[config.mk]
export PLATFORM = ihp-sg13g2
export DESIGN_NAME = scratchpad_bus_port
export DESIGN_NICKNAME = d
export VERILOG_FILES = /design/src/rtl/scratchpad_pkg.sv /design/src/rtl/scratchpad_wb_fifo.sv /design/src/rtl/scratchpad_bus_port.sv
export SDC_FILE = /design/constraint.sdc
export NUM_CORES = 1
export LEC_CHECK = 0
export ABC_CLOCK_PERIOD_IN_PS = 4000
export BUFFER_PORTS_ARGS = -buffer_cell sg13g2_buf_2
export CORE_ASPECT_RATIO = 0.6
export CORE_MARGIN = 17
export CORE_UTILIZATION = 50
export DETAILED_ROUTE_END_ITERATION = 8
export PLACE_DENSITY_LB_ADDON = 0.3
export REMOVE_ABC_BUFFERS = 1
export SLEW_MARGIN = 10
export SYNTH_ARGS = -nofsm -noshare
export SYNTH_HDL_FRONTEND = slang
export SYNTH_SLANG_ARGS = --single-unit
[constraint.sdc]
create_clock -name CLK -period 4 [get_ports CLK]
set_input_delay 0.4 -clock CLK [delete_from_list [all_inputs] [get_ports CLK]]
set_output_delay 0.4 -clock CLK [all_outputs]
set_load 0.005 [all_outputs]
[src/rtl/scratchpad_pkg.sv]
// Shared types for the scratchpad bus port: FSM state encodings, the
// writeback FIFO entry layout and the bytes-per-beat helper.
// Ports: none (package).
package scratchpad_pkg;

  // Width of the shared address/data bus. The FIFO entry layout follows it.
  localparam int SPM_DATA_W = 32;

  typedef enum logic [1:0] {
    TX_IDLE,
    TX_REQ,
    TX_ADDR,
    TX_DATA
  } tx_state_t;

  typedef enum logic {
    RX_ADDR,
    RX_DATA
  } rx_state_t;

  typedef struct packed {
    logic [SPM_DATA_W-1:0] addr;
    logic [SPM_DATA_W-1:0] data;
  } wb_entry_t;

  // Byte stride between consecutive beats on a bus of the given width.
  function automatic int spm_bytes(input int data_w);
    return data_w / 8;
  endfunction

endpackage

[src/rtl/scratchpad_wb_fifo.sv]
// Writeback FIFO: DEPTH entries of {addr,data}, head read plus head+1 address peek.
// Latency: a push is visible at head / in count the cycle after it is accepted.
// Backpressure: ready = (count < DEPTH), with no look-ahead to a same-cycle pop.
// Ports: clk, rst_n | push, push_entry, ready | pop | head, next_addr, count
module scratchpad_wb_fifo
  import scratchpad_pkg::*;
#(
  parameter int DEPTH = 8
) (
  input  logic                         clk,
  input  logic                         rst_n,
  input  logic                         push,
  input  wb_entry_t                    push_entry,
  output logic                         ready,
  input  logic                         pop,
  output wb_entry_t                    head,
  output logic [SPM_DATA_W-1:0]        next_addr,
  output logic [$clog2(DEPTH+1)-1:0]   count
);

  localparam int CW = $clog2(DEPTH + 1);
  localparam int PW = $clog2(DEPTH);

  wb_entry_t     mem [DEPTH];
  logic [PW-1:0] rd_ptr;
  logic [PW-1:0] wr_ptr;
  logic          do_push;
  logic          do_pop;

  assign ready     = (count < CW'(DEPTH));
  assign do_push   = push && ready;
  assign do_pop    = pop && (count != '0);
  assign head      = mem[rd_ptr];
  // Pointer width is log2(DEPTH), so the +1 wraps modulo DEPTH for free.
  assign next_addr = mem[rd_ptr + PW'(1)].addr;

  always_ff @(posedge clk) begin
    if (do_push) mem[wr_ptr] <= push_entry;
  end

  always_ff @(posedge clk or negedge rst_n) begin
    if (!rst_n) begin
      rd_ptr <= '0;
      wr_ptr <= '0;
      count  <= '0;
    end else begin
      if (do_push) wr_ptr <= wr_ptr + PW'(1);
      if (do_pop)  rd_ptr <= rd_ptr + PW'(1);
      case ({do_push, do_pop})
        2'b10:   count <= count + CW'(1);
        2'b01:   count <= count - CW'(1);
        default: count <= count;
      endcase
    end
  end

endmodule

[src/rtl/scratchpad_bus_port.sv]
// Scratchpad-side endpoint of the arbiter link: queues local writebacks and sends
// them as coalesced address-then-data bursts; turns inbound bursts into scratchpad writes.
// Latency: outbound address beat one cycle after grant; inbound write one cycle after its beat.
// Backpressure: wb_ready drops when the FIFO is full; inbound side never stalls.
// Ports: CLK, nRST | wb_valid/wb_ready/wb_addr/wb_data/wb_count |
//        req_out/dbus_out/last_out/bus_ready/bus_own_ack | req_in/dbus_in/last_in |
//        spm_wen/spm_waddr/spm_wdata | err_proto
module scratchpad_bus_port
  import scratchpad_pkg::*;
#(
  parameter int DATA_W    = SPM_DATA_W,
  parameter int DEPTH     = 8,
  parameter int MAX_BURST = 4
) (
  input  logic                       CLK,
  input  logic                       nRST,
  input  logic                       wb_valid,
  output logic                       wb_ready,
  input  logic [DATA_W-1:0]          wb_addr,
  input  logic [DATA_W-1:0]          wb_data,
  output logic [$clog2(DEPTH+1)-1:0] wb_count,
  output logic                       req_out,
  output logic [DATA_W-1:0]          dbus_out,
  output logic                       last_out,
  input  logic                       bus_ready,
  input  logic                       bus_own_ack,
  input  logic                       req_in,
  input  logic [DATA_W-1:0]          dbus_in,
  input  logic                       last_in,
  output logic                       spm_wen,
  output logic [DATA_W-1:0]          spm_waddr,
  output logic [DATA_W-1:0]          spm_wdata,
  output logic                       err_proto
);

  localparam int BYTES = spm_bytes(DATA_W);
  localparam int CW    = $clog2(DEPTH + 1);
  localparam int BW    = $clog2(MAX_BURST + 1);

  // ---------------- writeback FIFO ----------------
  wb_entry_t         head;
  logic [DATA_W-1:0] next_addr;
  logic              fifo_pop;

  scratchpad_wb_fifo #(.DEPTH(DEPTH)) u_fifo (
    .clk        (CLK),
    .rst_n      (nRST),
    .push       (wb_valid),
    .push_entry ('{addr: wb_addr, data: wb_data}),
    .ready      (wb_ready),
    .pop        (fifo_pop),
    .head       (head),
    .next_addr  (next_addr),
    .count      (wb_count)
  );

  // ---------------- outbound FSM ----------------
  tx_state_t         tx_state, tx_state_nxt;
  logic [DATA_W-1:0] tx_addr;
  logic [BW-1:0]     tx_beat;
  logic              burst_more;

  // The entry behind the head must already be queued, sit exactly one beat
  // above the current address (wrapping through zero is fine), and the burst
  // must still have room.
  assign burst_more = (wb_count >= CW'(2))
                   && (next_addr == tx_addr + DATA_W'(BYTES))
                   && ((int'(tx_beat) + 1) < MAX_BURST);

  always_ff @(posedge CLK or negedge nRST) begin
    if (!nRST) tx_state <= TX_IDLE;
    else       tx_state <= tx_state_nxt;
  end

  always_comb begin
    tx_state_nxt = tx_state;
    fifo_pop     = 1'b0;
    req_out      = 1'b0;
    dbus_out     = '0;
    last_out     = 1'b0;
    case (tx_state)
      TX_IDLE: if (wb_count != '0) tx_state_nxt = TX_REQ;
      TX_REQ: begin
        req_out = bus_ready;
        if (bus_own_ack) tx_state_nxt = TX_ADDR;
      end
      TX_ADDR: begin
        dbus_out     = head.addr;
        tx_state_nxt = TX_DATA;
      end
      TX_DATA: begin
        dbus_out = head.data;
        fifo_pop = 1'b1;
        if (!burst_more) begin
          last_out     = 1'b1;
          // Anything still queued after this pop needs a fresh request.
          tx_state_nxt = (wb_count >= CW'(2)) ? TX_REQ : TX_IDLE;
        end
      end
      default: tx_state_nxt = TX_IDLE;
    endcase
  end

  always_ff @(posedge CLK or negedge nRST) begin
    if (!nRST) begin
      tx_addr <= '0;
      tx_beat <= '0;
    end else if (tx_state == TX_ADDR) begin
      tx_addr <= head.addr;
      tx_beat <= '0;
    end else if ((tx_state == TX_DATA) && burst_more) begin
      tx_addr <= tx_addr + DATA_W'(BYTES);
      tx_beat <= tx_beat + BW'(1);
    end
  end

  // ---------------- inbound FSM ----------------
  rx_state_t         rx_state, rx_state_nxt;
  logic [DATA_W-1:0] rx_addr;

  always_ff @(posedge CLK or negedge nRST) begin
    if (!nRST) rx_state <= RX_ADDR;
    else       rx_state <= rx_state_nxt;
  end

  always_comb begin
    rx_state_nxt = rx_state;
    if (req_in) begin
      case (rx_state)
        // An address beat flagged last is malformed and leaves us here.
        RX_ADDR: if (!last_in) rx_state_nxt = RX_DATA;
        RX_DATA: if (last_in)  rx_state_nxt = RX_ADDR;
        default: rx_state_nxt = RX_ADDR;
      endcase
    end
  end

  always_ff @(posedge CLK or negedge nRST) begin
    if (!nRST) begin
      rx_addr   <= '0;
      spm_wen   <= 1'b0;
      spm_waddr <= '0;
      spm_wdata <= '0;
      err_proto <= 1'b0;
    end else begin
      spm_wen   <= 1'b0;
      err_proto <= 1'b0;
      if (req_in) begin
        if (rx_state == RX_ADDR) begin
          if (last_in) err_proto <= 1'b1;
          else         rx_addr   <= dbus_in;
        end else begin
          spm_wen   <= 1'b1;
          spm_waddr <= rx_addr;
          spm_wdata <= dbus_in;
          rx_addr   <= rx_addr + DATA_W'(BYTES);
        end
      end
    end
  end

endmodule

## Word-level counts from Yosys, hierarchy flattened

Memories as Yosys holds them, arrays and structs flattened.
Cells that the tools add are included.

- Add/sub/neg operators: 8
- Multiply operators: 0
- Div/mod/pow operators: 0
- Order comparisons: 3
- Equality and inequality tests: 10
- Shifts and indexed selects: 0
- Mux-type cells: 25
- Bitwise logic cells: 0
- Reduce and logical (&&, ||, !) cells: 12

Operator list:

| operator | number |
|---|---|
| 32-bit 2-to-1 mux | 4 |
| 32-bit by 3-bit adder with 32-bit output, second input constant | 2 |
| 32-bit one-hot mux with 2 select lines | 1 |
| 32-bit equality test | 1 |
| 1-bit 2-to-1 mux | 13 |
| 3-bit by 1-bit adder with 3-bit output, second input constant | 3 |
| 2-bit one-hot mux with 4 select lines | 1 |
| 4-bit one-hot mux with 2 select lines | 1 |
| 2-bit equality test, second input constant | 3 |
| 2-bit 2-to-1 mux | 3 |
| 3-bit 2-to-1 mux | 2 |
| 2-bit != test, second input constant | 3 |
| 1-bit logical AND | 5 |
| 3-bit by 1-bit adder with 4-bit output, second input constant | 1 |
| 4-bit by 1-bit adder with 4-bit output, second input constant | 1 |
| 2-bit by 1-bit equality test with 1-bit output, second input constant | 2 |
| 4-bit by 2-bit >= comparator with 1-bit output, second input constant | 1 |
| 4-bit by 3-bit < comparator with 1-bit output, second input constant | 1 |
| 4-bit < comparator, second input constant | 1 |
| 2-bit AND reduction | 2 |
| 2-bit nonzero test | 2 |
| 4-bit nonzero test | 1 |
| 4-bit by 1-bit subtractor with 4-bit output, second input constant | 1 |
| 3-bit AND reduction | 1 |
| 2 further kinds | 2 |

- Register bits after elaboration: 146
- Bits in latches: 0
- RAM bits: 512
- ROM bits: 0
- Bits of input ports: 103
- Output and inout bits: 105
- Logic and storage cells: 71
- Memories kept: 1

Memories:

| name | words | width | rd ports | clocked after memory_dff | wr ports | RTL line | RTL |
|---|---|---|---|---|---|---|---|
| u_fifo.mem | 8 | 64 | 2 | 0 | 1 | scratchpad_wb_fifo.sv:24 | `wb_entry_t mem [DEPTH];` |

## Logic depth before layout (Yosys ltp)

Gate-level depths: netlist (run 1).
An unclocked memory read counts as a cell.

- Depth after elaboration: 8
- Depth in mapped cells: 18
- Depth with buffers taken out: 10

## By module

A second synthesis (run 1) with hierarchy kept.

- Cells, all modules: 2824
- Area, all modules: 64197.3 µm²

By module, submodules not included:

| module | instances | cells each | area an instance (µm²) | sequential area each (µm²) |
|---|---|---|---|---|
| scratchpad_wb_fifo | 1 | 1630 | 47099.7 | 25572.2 |
| scratchpad_bus_port | 1 | 1194 | 17097.6 | 6662.5 |

## Least setup slack after synthesis (run 1)

No wires, ideal clock.

- Kind: flip-flop to output port
- Start point: register tx_addr[12]
- End point: output port last_out
- Arrival: 1.923 ns
- Data required time: 3.600 ns
- Slack: 1.677 ns
- Cell stages (with the launch flop): 19
- Cell sequence: dfrbpq_1 > buf_8 > nand3_1 > buf_2 > or4_1 > buf_4 > or2_1 > buf_4 > or2_1 > buf_4 > or2_1 > mux2_1 > o21ai_1 > buf_2 > nand4_1 > buf_4 > nor2_2 > buf_8 > nor2_1

- Cells in the longest elaborated chain, start to end: 6

Ends and longest elaborated chain:

| item | RTL line | RTL |
|---|---|---|
| start: declaration | scratchpad_bus_port.sv:59 | `logic [DATA_W-1:0] tx_addr;` |
| start signal: assignment | scratchpad_bus_port.sv:109 | `tx_addr <= head.addr;` |
| start signal: assignment | scratchpad_bus_port.sv:112 | `tx_addr <= tx_addr + DATA_W'(BYTES);` |
| 32-bit by 3-bit adder with 32-bit output | scratchpad_bus_port.sv:67 | `&& (next_addr == tx_addr + DATA_W'(BYTES))` |
| 32-bit equality test | scratchpad_bus_port.sv:67 |  |
| 1-bit logical AND | scratchpad_bus_port.sv:67 |  |
| 1-bit logical AND | scratchpad_bus_port.sv:68 | `&& ((int'(tx_beat) + 1) < MAX_BURST);` |
| 1-bit 2-to-1 mux | scratchpad_bus_port.sv:94 | `if (!burst_more) begin` |
| 1-bit 2-to-1 mux | scratchpad_bus_port.sv:81 | `case (tx_state)` |
| end: declaration | scratchpad_bus_port.sv:24 | `output logic last_out,` |

No other way between the ends.

## Final worst setup path (run 1)

- Start point: register u_fifo.rd_ptr[1]
- End point: output port last_out

- Cells in the longest elaborated chain, start to end: 7

Ends and longest elaborated chain:

| item | RTL line | RTL |
|---|---|---|
| start: declaration | scratchpad_wb_fifo.sv:25 | `logic [PW-1:0] rd_ptr;` |
| start signal: assignment | scratchpad_wb_fifo.sv:48 | `if (do_pop) rd_ptr <= rd_ptr + PW'(1);` |
| 3-bit by 1-bit adder with 3-bit output | scratchpad_wb_fifo.sv:35 | `assign next_addr = mem[rd_ptr + PW'(1)].addr;` |
| memory 8 x 64 bit | - |  |
| 32-bit equality test | scratchpad_bus_port.sv:67 |  |
| 1-bit logical AND | scratchpad_bus_port.sv:67 |  |
| 1-bit logical AND | scratchpad_bus_port.sv:68 |  |
| 1-bit 2-to-1 mux | scratchpad_bus_port.sv:94 |  |
| 1-bit 2-to-1 mux | scratchpad_bus_port.sv:81 |  |

No other way between the ends.

==> impl_metrics.ini, run 1 <==
[status]
status = finished, violations left
failed_checks = max-fanout violations

[yosys]
synth_cell_types = 36
netlist_area_mm2 = 0.0619
synthCells = 2778
synth.avg_cell_area_um2 = 22.3
synth_flop_cell = dfrbpq_1
synth_seq_area_share_pct = 52.1
ys_ff_latch = 658
ys_warn_count = 1

[cells_and_area]
syn_to_final_growth_pct = 15.9
final_common_cell = mux2_1
antenna_cells = 0
final_util_pct = 58.9
mostFrequentLayoutCells = 701 x mux2_1, 658 x dfrbpq_1, 512 x tiehi, 268 x buf_1, 218 x buf_2
drive_gt1_share_pct = 9.76
nets = 3656
fillers = 5866

[global_routing]
grt_start_max_net_pins = 17
grt_pass1_wl_mm = 198
groute.usage.overall_pct = 11.3
grt-ovfl-total = 0
antenna_found_initial = 0
grt_pass1_vias = 25200

[critical_path]
end_kind = output port
required_ns = 3.60
arrival_ns = 3.25
critical_path.max_fanout = 8
crit_type = register to output port
critical_path.startpoint_type = register

[sta]
drv_fanout = 1
finalSetupViolations = 0
tightest_slew_ns = 0.806
fmaxAchievable_mhz = 274
slew_headroom_pct = 67.9
fin_skew_ns = 0.00718
setup_tns_ns = 0
finalMaxSlewViolations = 0
whs_ns = 0.248
hold_viol_final = 0
rsz0062_at_grt = false
min_period_over_period_pct = 91.4
fin_crit_ns = 3.65

[drt]
drt_wl_total_mm = 133
metal2Wirelength_mm = 64.3
drt-pass1-iter-count = 5
drtIter0Drc = 1502
ant_nets = 0
wl_per_cell_um = 37.3
post_drt_via_cell_ratio = 6.59
num_vias = 23500
wl_metal4_mm = 3.56
wl_metal3_mm = 64.7
drc = 0

[floorplanning]
rows = 71
taps = 0
die_width_um = 488
die-area_mm2 = 0.150
placeableCoreArea_mm2 = 0.122
io_pins = 208
die_y_um = 306
start_util_pct = 50.8

[clock_network]
clock_tree.root_cell = buf_16
cts_buffer_depth = 3
cts_buffers = 100
cts_tree = done
ctsResizeCount = 0
h-tree-depth = 4
cts.sinks = 658
cts_setup_buffers = 0
holdBufCountCts = 0
clk_pin_slew_ns = 0.03
clk_latency_ns = 0.34

[min_path]
hold_class = input port to register

[placed_design]
port_buffers = 207
routabilityCongestion = 0.503
place_hpwl_mm = 102

[job]
max-cap-violations = 0

[power_and_ir_drop]
powerDensity_mw_per_mm2 = 366
power.leakage_uw = 3.65
fin_total_pwr_uw = 26200
peakVddDrop_v = 0.0218
-- cell usage after synthesis (30+ instances only) --
cell	n	area share, %
nand4_1	30	0.53
nand3_1	65	0.95
a22oi_1	40	0.70
mux4_1	123	7.6
nor3_1	49	0.72
nand2_1	106	1.2
and2_1	52	0.76
nand2b_1	31	0.45
a21o_1	32	0.66
buf_1	234	2.7
a21oi_1	105	1.5
xnor2_1	35	0.82
inv_1	49	0.43
o21ai_1	130	1.9
nor2b_1	32	0.47
mux2_1	701	21
nor2_1	86	1.0
buf_2	47	0.69
dfrbpq_1	658	52
-- through the flow --
step / area, um2 / worst slack [ns] / instances
after global routing: 71700 / 0.142 / 3565
after global placement: 66500 / 0.745 / 3451
after floorplan: 62600 / -3.38 / 2962
after detailed placement: 66500 / 0.631 / 3451
after CTS: 71700 / 0.363 / 3565
final: 71700 / 0.346 / 3565
-- state kept, by name, summed over array words and instances (netlist names) --
register and count:
spm_wdata 32, u_fifo.rd_ptr 3, u_fifo.wr_ptr 3, u_fifo.mem 512, spm_wen 1, tx_state 2, spm_waddr 32, u_fifo.count 4
rx_addr 32, tx_addr 32, rx_state 1, err_proto 1, tx_beat 3
-- cells by family after synthesis --
| kind of cell | count (synthesis) | share of synthesized area [%] |
|---|---|---|
| AOI/OAI and AO/OA | 334 | 5.44 |
| DFF | 658 | 52.1 |
| xor gates and xnor gates | 46 | 1.08 |
| buffers and inverters | 377 | 5.29 |
| other | 1 | 0.0117 |
| and+or+nand+nor | 538 | 7.92 |
| muxes | 824 | 28.1 |
-- per-layer routing --
layer   global-route usage, %  part of all wire, %  up-vias
Metal5                 0.0181                 0.23        -
Metal4                  0.261                  2.7       28
Metal3                   20.4                   49      568
Metal2                   24.7                   48    11200
Metal1                      -                    -    11700
-- path summary, 6_finish.rpt --
check	startpoint	end	slack (ns)	cells after the start
max	u_fifo.rd_ptr[1]	last_out	0.35	15
min	bus_own_ack	tx_state[1]	0.25	3
max reg2reg	u_fifo.rd_ptr[2]	tx_addr[16]	0.46	17
min reg2reg	tx_beat[2]	tx_beat[2]	0.28	1
max in group asynchronous	nRST	tx_addr[26]	2.63	5
min in group asynchronous	nRST	rx_addr[14]	0.48	2
-- layout make-up --
type                    count  area [um2]  share of cell area, %
repair buffers            489        3970                   5.53
multi-input cells        1742       26300                   36.7
clock buffers             114        5170                   7.21
flip-flops and latches    658       32200                   45.0
inverters                  50         274                  0.382
tie cells                 512        3720                   5.18
-- worst max-delay path, cell delays in order (launching register included) --
cell      delay, ns
dfrbpq_1       0.26
buf_1          0.22
buf_1          0.21
buf_1          0.14
buf_1          0.23
mux2_1         0.25
mux4_1         0.20
o21ai_1        0.11
xnor2_1        0.18
mux2_1         0.16
and2_1         0.11
a21o_1         0.09
nand4_1        0.38
nor2_2         0.13
nor2_1         0.12
buf_2          0.11
-- where the power goes --
part / total (uW) / internal, uW / switching (uW)
Clock: 6200 / 4130 / 2060
Combinational: 7150 / 3950 / 3200
Sequential: 12900 / 11900 / 962
(Power assumes the default switching activity.)
==> inputs of run 2 (changes only) <==
--- a/config.mk
+++ b/config.mk
@@ -5,7 +5,7 @@
 export SDC_FILE = /design/constraint.sdc
 export NUM_CORES = 1
 export LEC_CHECK = 0
-export ABC_CLOCK_PERIOD_IN_PS = 4000
+export ABC_CLOCK_PERIOD_IN_PS = 4600
 export BUFFER_PORTS_ARGS = -buffer_cell sg13g2_buf_2
 export CORE_ASPECT_RATIO = 0.6
 export CORE_MARGIN = 17
@@ -16,4 +16,5 @@
 export SLEW_MARGIN = 10
 export SYNTH_ARGS = -nofsm -noshare
 export SYNTH_HDL_FRONTEND = slang
+export SYNTH_HIERARCHICAL = 1
 export SYNTH_SLANG_ARGS = --single-unit
==> constraint.sdc (replaced) <==
create_clock -name CLK -period 4.6 [get_ports CLK]
set_input_delay 0.46 -clock CLK [delete_from_list [all_inputs] [get_ports CLK]]
set_output_delay 0.46 -clock CLK [all_outputs]
set_load 0.005 [all_outputs]
==> run 2 against run 1 <==
  * The run still ends with max-fanout violations unresolved
  * First-iteration DRC count fell by 4.8%
  * Clock power down 13%
  * Hold slack improved by 0.031 ns
  * Worst setup slack better by 0.048 ns
  * Core utilization down 0.60 points
  * Combinational power decreased by 40%
  * Cell count rose by 2.3%
  * Die area is 3.4% higher
  * Register-to-register slack improved by 0.25 ns
  * Critical path depth is 2 higher
  * Non-clock buffer count increased by 13
  * Critical path type unchanged
  * Highest routed layer unchanged
==> impl_metrics.ini, run 2 <==
[status]
status = finished, violations left
failed_checks = max-fanout violations

[drt]
num_vias = 24100
drtIter0Drc = 1430
wl_per_cell_um = 36.5
drt_wl_total_mm = 133
metal2Wirelength_mm = 63.6
drt-pass1-iter-count = 5
ant_nets = 0
wl_metal4_mm = 3.11
wl_metal3_mm = 65.7
drc = 0
post_drt_via_cell_ratio = 6.60

[critical_path]
r2r-start = u_fifo/rd_ptr[2]
endpoint = last_out
worst_path_most_repeated_cell = buf_1
cp_slowest_cell = dfrbpq_1
critical_path.startpoint_type = register
crit_type = register to output port
end_kind = output port
r2r_slack_ns = 0.71
reg2reg_to = tx_addr[6]
r2r_cells = 12
setup.worst_path.start = u_fifo/rd_ptr[1]
required_ns = 4.14
crit_chain = buf_1 -> buf_1 -> buf_1 -> buf_1 -> buf_1 -> mux2_1 -> mux4_1 -> xnor2_1 -> nand4_1 -> o21ai_1 -> a21oi_1 -> a221oi_1 -> nand4_1 -> buf_4 -> nor2_1 -> nor2_1 -> buf_2
critPathMaxStageDelay_ns = 0.35
critical_path.max_fanout = 8
arrival_ns = 3.75

[sta]
fin_crit_ns = 4.21
setup_tns_ns = 0
finalSetupViolations = 0
whs_ns = 0.279
worst_slack_ns = 0.393
drv_fanout = 1
rsz0062_at_grt = false
fin_skew_ns = 0.0189
slew_headroom_pct = 63.2
hold_viol_final = 0
finalMaxSlewViolations = 0
fmaxAchievable_mhz = 238
min_period_over_period_pct = 91.5
tightest_slew_ns = 0.923

[floorplanning]
taps = 0
placeableCoreArea_mm2 = 0.126
die_y_um = 312
io_pins = 208
start_util_pct = 51.0
die-area_mm2 = 0.155
die_width_um = 497
rows = 72

[yosys]
netlist_area_mm2 = 0.0642
synth_flop_cell = dfrbpq_1
ys_ff_latch = 658
synth_most_common_cell = mux2_1
synth.avg_cell_area_um2 = 22.7
ys_warn_count = 4
synth_seq_area_share_pct = 50.2
yosysTopAreaCellShare_pct = 50.2
synth_area_leader_cell = dfrbpq_1
synthCells = 2824
netlist_top_cells_area = dfrbpq_1 50%, mux2_1 19%, mux4_1 8.7%, mux2_2 1.8%, buf_1 1.8%
synth_cell_types = 38
yosys-top-cells-count = 670 x mux2_1, 658 x dfrbpq_1, 157 x buf_1

[cells_and_area]
nets = 3739
mostFrequentLayoutCells = 670 x mux2_1, 658 x dfrbpq_1, 512 x tiehi, 282 x buf_1, 217 x buf_2
syn_to_final_growth_pct = 14.2
largest-register = u_fifo/mem
fillers = 6090
final_area_mm2 = 0.0733
largest_reg_flops = 512
antenna_cells = 0
final_common_cell = mux2_1
drive_gt1_share_pct = 11.2

[min_path]
hold_class = register to register

[global_routing]
grt-ovfl-total = 0
grt_pass1_vias = 25700
groute.usage.overall_pct = 10.8
grt_pass1_wl_mm = 198
antenna_found_initial = 0
grt_start_max_net_pins = 17

[clock_network]
cts_buffers = 100
holdBufCountCts = 0
clk_pin_slew_ns = 0.02
clk_latency_ns = 0.35
cts.sinks = 658
cts_setup_buffers = 0
h-tree-depth = 4
clock_tree.root_cell = buf_16
cts_tree = done
ctsResizeCount = 0
cts_buffer_depth = 3

[placed_design]
routabilityCongestion = 0.538
place_ws_ns = 0.649
placed_area_mm2 = 0.0681
place_hpwl_mm = 103
port_buffers = 207

[power_and_ir_drop]
powerDensity_mw_per_mm2 = 255
fin_total_pwr_uw = 18700
power.leakage_uw = 3.80
peakVddDrop_v = 0.00510

[job]
max-cap-violations = 0
[run 2: cell count changes after synthesis, moves of 24 or more]
cell / delta
mux2_1: -31
nand2_1: +42
buf_1: -77
o21ai_1: -24
mux2_2: +58
[run 2: stage by stage]
| stage | util, % | instances |
|---|---|---|
| floorplan | - | 3032 |
| global placement | 54.2 | 3532 |
| detailed placement | 54.2 | 3532 |
| CTS | 58.3 | 3646 |
| global route | 58.3 | 3648 |
| finish | 58.3 | 3648 |
[run 2: final cells by class]
class | instances | area (um2) | area share, %
clock buffers | 114 | 5170 | 7.05
repair buffers | 502 | 4060 | 5.53
multi-input cells | 1805 | 27800 | 38.0
flip-flops and latches | 658 | 32200 | 44.0
tie cells | 512 | 3720 | 5.07
inverters | 57 | 312 | 0.426
[run 2: worst max-delay path: cells and delay by family, from the launching register on]
| family | cells | cell delay, ns |
|---|---|---|
| buf+inv | 7 | 1.49 |
| flops | 1 | 0.35 |
| xor+xnor | 1 | 0.17 |
| simple gates | 4 | 0.52 |
| mux | 2 | 0.41 |
| compound gates | 3 | 0.49 |
[run 2: cell families (layout without fill, tap and decap cells)]
logic type | after synthesis | after routing | synth area share (%)
buf+inv | 360 | 673 | 6.40
xor+xnor | 28 | 28 | 0.633
compound gates | 296 | 296 | 4.67
flops | 658 | 658 | 50.2
simple gates | 607 | 607 | 8.67
mux | 874 | 874 | 29.4
other cells | 1 | 512 | 0.0113
[run 2: per-layer routing]
metal / GRT usage (%) / up-vias / share of wire (%)
Metal5: 0.158 / - / 0.63
Metal4: 0.194 / 47 / 2.3
Metal3: 20.0 / 589 / 49
Metal2: 23.2 / 11400 / 48
Metal1: - / 12100 / -
[run 2: how the worst min path moves through the flow]
| stage | start | endpoint | slack [ns] | cells after the start |
|---|---|---|---|---|
| 3_5_place_dp | spm_waddr[10] | spm_waddr[10] | 0.28 | 2 |
| 4_1_cts | nRST | spm_wdata[20] | 0.24 | 1 |
| 3_3_place_gp | spm_waddr[21] | spm_waddr[21] | 0.28 | 2 |
| 6_report | spm_waddr[20] | spm_waddr[20] | 0.28 | 2 |
| 5_1_grt | nRST | spm_wdata[20] | 0.22 | 1 |
| 2_1_floorplan | tx_beat[2] | tx_beat[2] | 0.26 | 1 |
[run 2: where the power goes]
group	internal, uW	switching [uW]
logic	2520	1760
registers	8680	348
clock network	3590	1790
total	14800	3900
==> inputs of run 3 (changes only) <==
--- a/config.mk
+++ b/config.mk
@@ -5,11 +5,13 @@
 export SDC_FILE = /design/constraint.sdc
 export NUM_CORES = 1
 export LEC_CHECK = 0
-export ABC_CLOCK_PERIOD_IN_PS = 4600
+export ABC_CLOCK_PERIOD_IN_PS = 4500
 export BUFFER_PORTS_ARGS = -buffer_cell sg13g2_buf_2
+export CELL_PAD_IN_SITES_DETAIL_PLACEMENT = 2
+export CELL_PAD_IN_SITES_GLOBAL_PLACEMENT = 2
 export CORE_ASPECT_RATIO = 0.6
 export CORE_MARGIN = 17
-export CORE_UTILIZATION = 50
+export CORE_UTILIZATION = 45
 export DETAILED_ROUTE_END_ITERATION = 8
 export PLACE_DENSITY_LB_ADDON = 0.3
 export REMOVE_ABC_BUFFERS = 1
==> constraint.sdc (replaced) <==
create_clock -name CLK -period 4.5 [get_ports CLK]
set_input_delay 0.45 -clock CLK [delete_from_list [all_inputs] [get_ports CLK]]
set_output_delay 0.45 -clock CLK [all_outputs]
set_load 0.005 [all_outputs]
==> run 3 against run 2 <==
  * The flow still finishes with violations (max-fanout violations)
  * Largest cell class unchanged
  * Sequential power increased by 2.4%
  * Power increased by 3.1%
  * Sequential cell count unchanged
  * Critical endpoint unchanged
  * Hold slack improved by 0.0064 ns
==> impl_metrics.ini, run 3 (same netlist as run 2, synthesis figures left out) <==
[min_path]
min_from = spm_waddr[28]
hold_depth = 2
hold_class = register to register
whs_endpoint = spm_waddr[28]

[drt]
ant_nets = 0
drtIter0Drc = 1102
num_vias = 24300
metal2Wirelength_mm = 78.2
post_drt_via_cell_ratio = 6.68
wl_metal4_mm = 1.53
wl_metal3_mm = 73.7
drt_wl_total_mm = 153
drc = 0
wl_per_cell_um = 42.1
drt-pass1-iter-count = 4

[cells_and_area]
mostFrequentLayoutCells = 670 x mux2_1, 658 x dfrbpq_1, 512 x tiehi, 285 x buf_1, 211 x buf_2
largest_reg_flops = 512
fin_cells = 3643
fillers = 7916
drive_gt1_share_pct = 11.0
final_area_mm2 = 0.0733
largest-register = u_fifo/mem
final_common_cell = mux2_1
nets = 3734
antenna_cells = 0
syn_to_final_growth_pct = 14.1

[floorplanning]
die_width_um = 522
rows = 76
taps = 0
io_pins = 208
die_y_um = 327
placeableCoreArea_mm2 = 0.140
die-area_mm2 = 0.170
start_util_pct = 45.9

[critical_path]
critical_path.max_fanout = 8
end_kind = output port
r2r_slack_ns = 0.82
arrival_ns = 3.69
crit_family = buffers and inverters
required_ns = 4.05
cp_slowest_cell = nand4_1
crit_cells = 15
worst_path_most_repeated_cell = buf_1
reg2reg_to = tx_addr[5]
crit_chain = buf_4 -> buf_1 -> buf_1 -> buf_1 -> buf_1 -> mux4_1 -> mux2_1 -> xnor2_1 -> nand3b_1 -> a221oi_1 -> and4_1 -> nand4_1 -> nor2_1 -> nor2_1 -> buf_2
r2r-start = u_fifo/rd_ptr[1]
crit_type = register to output port
r2r_cells = 15
critPathMaxStageDelay_ns = 0.44
path_buf_inv = 6
critical_path.startpoint_type = register

[clock_network]
clk_latency_ns = 0.36
h-tree-depth = 4
ctsResizeCount = 0
cts_tree = done
clk_pin_slew_ns = 0.03
cts_buffers = 100
cts_buffer_depth = 3
cts.sinks = 658
clock_tree.root_cell = buf_16
cts_setup_buffers = 0
holdBufCountCts = 0

[placed_design]
port_buffers = 207
place_hpwl_mm = 118
placed_area_mm2 = 0.0681
place_ws_ns = 0.792
routabilityCongestion = 0.508
dp_cells = 3529

[sta]
tightest_slew_ns = 0.921
drv_fanout = 1
finalMaxSlewViolations = 0
fmaxAchievable_mhz = 241
fin_skew_ns = 0.0167
rsz0062_at_grt = false
fin_crit_ns = 4.14
hold_viol_final = 0
slew_headroom_pct = 63.3
whs_ns = 0.285
setup_tns_ns = 0
worst_slack_ns = 0.358
min_period_over_period_pct = 92.1
finalSetupViolations = 0

[global_routing]
grt-ovfl-total = 0
groute.usage.overall_pct = 11.5
grt_pass1_wl_mm = 228
grt_pass1_vias = 27400
antenna_found_initial = 0
grt_start_max_net_pins = 17

[power_and_ir_drop]
peakVddDrop_v = 0.00512
power.leakage_uw = 4.60
powerDensity_mw_per_mm2 = 263

[status]
status = finished, violations left
failed_checks = max-fanout violations

[job]
max-cap-violations = 0
[run 3: worst min-delay path, stage by stage (launching register included)]
cell,delay (ns)
dfrbpq_1,0.17
nand2_1,0.04
o21ai_1,0.04
[run 3: layer usage]
metal / up-vias / share of wire, % / global-route usage, %
Metal1: 12100 / - / -
Metal2: 12000 / 51 / 26.3
Metal3: 290 / 48 / 20.1
Metal4: 4 / 1.0 / 0.00973
Metal5: - / 0.0065 / 0
[run 3: power by group]
| part | switching (uW) | internal (uW) | total [uW] |
|---|---|---|---|
| sequential | 369 | 8870 | 9240 |
| clock | 1870 | 3670 | 5550 |
| combinational | 1900 | 2580 | 4480 |
[run 3: worst max path at each step]
stage | startpoint | slack [ns] | end
final | u_fifo/rd_ptr[1] | 0.36 | last_out
after global placement | u_fifo/rd_ptr[2] | 0.86 | last_out
after detailed placement | u_fifo/rd_ptr[2] | 0.79 | last_out
after CTS | u_fifo/rd_ptr[1] | 0.34 | last_out
after floorplan | u_fifo/rd_ptr[1] | -3.80 | last_out
after global routing | u_fifo/rd_ptr[1] | 0.07 | last_out
[run 3: stage by stage]
step | power, uW | utilization, %
5_1_grt | 19800 | 52.4
4_1_cts | 19300 | 52.4
3_3_place_gp | 13600 | 48.7
6_report | 19300 | 52.4
2_1_floorplan | 14400 | -
3_5_place_dp | 13700 | 48.7
[run 3: final cells by class]
| cell class | instances | area [um2] | area share [%] |
|---|---|---|---|
| clock buffers | 114 | 5170 | 7.06 |
| inverters | 57 | 312 | 0.426 |
| multi-input cells | 1805 | 27800 | 38.0 |
| flip-flops and latches | 658 | 32200 | 44.0 |
| tie cells | 512 | 3720 | 5.07 |
| repair buffers | 497 | 4000 | 5.45 |
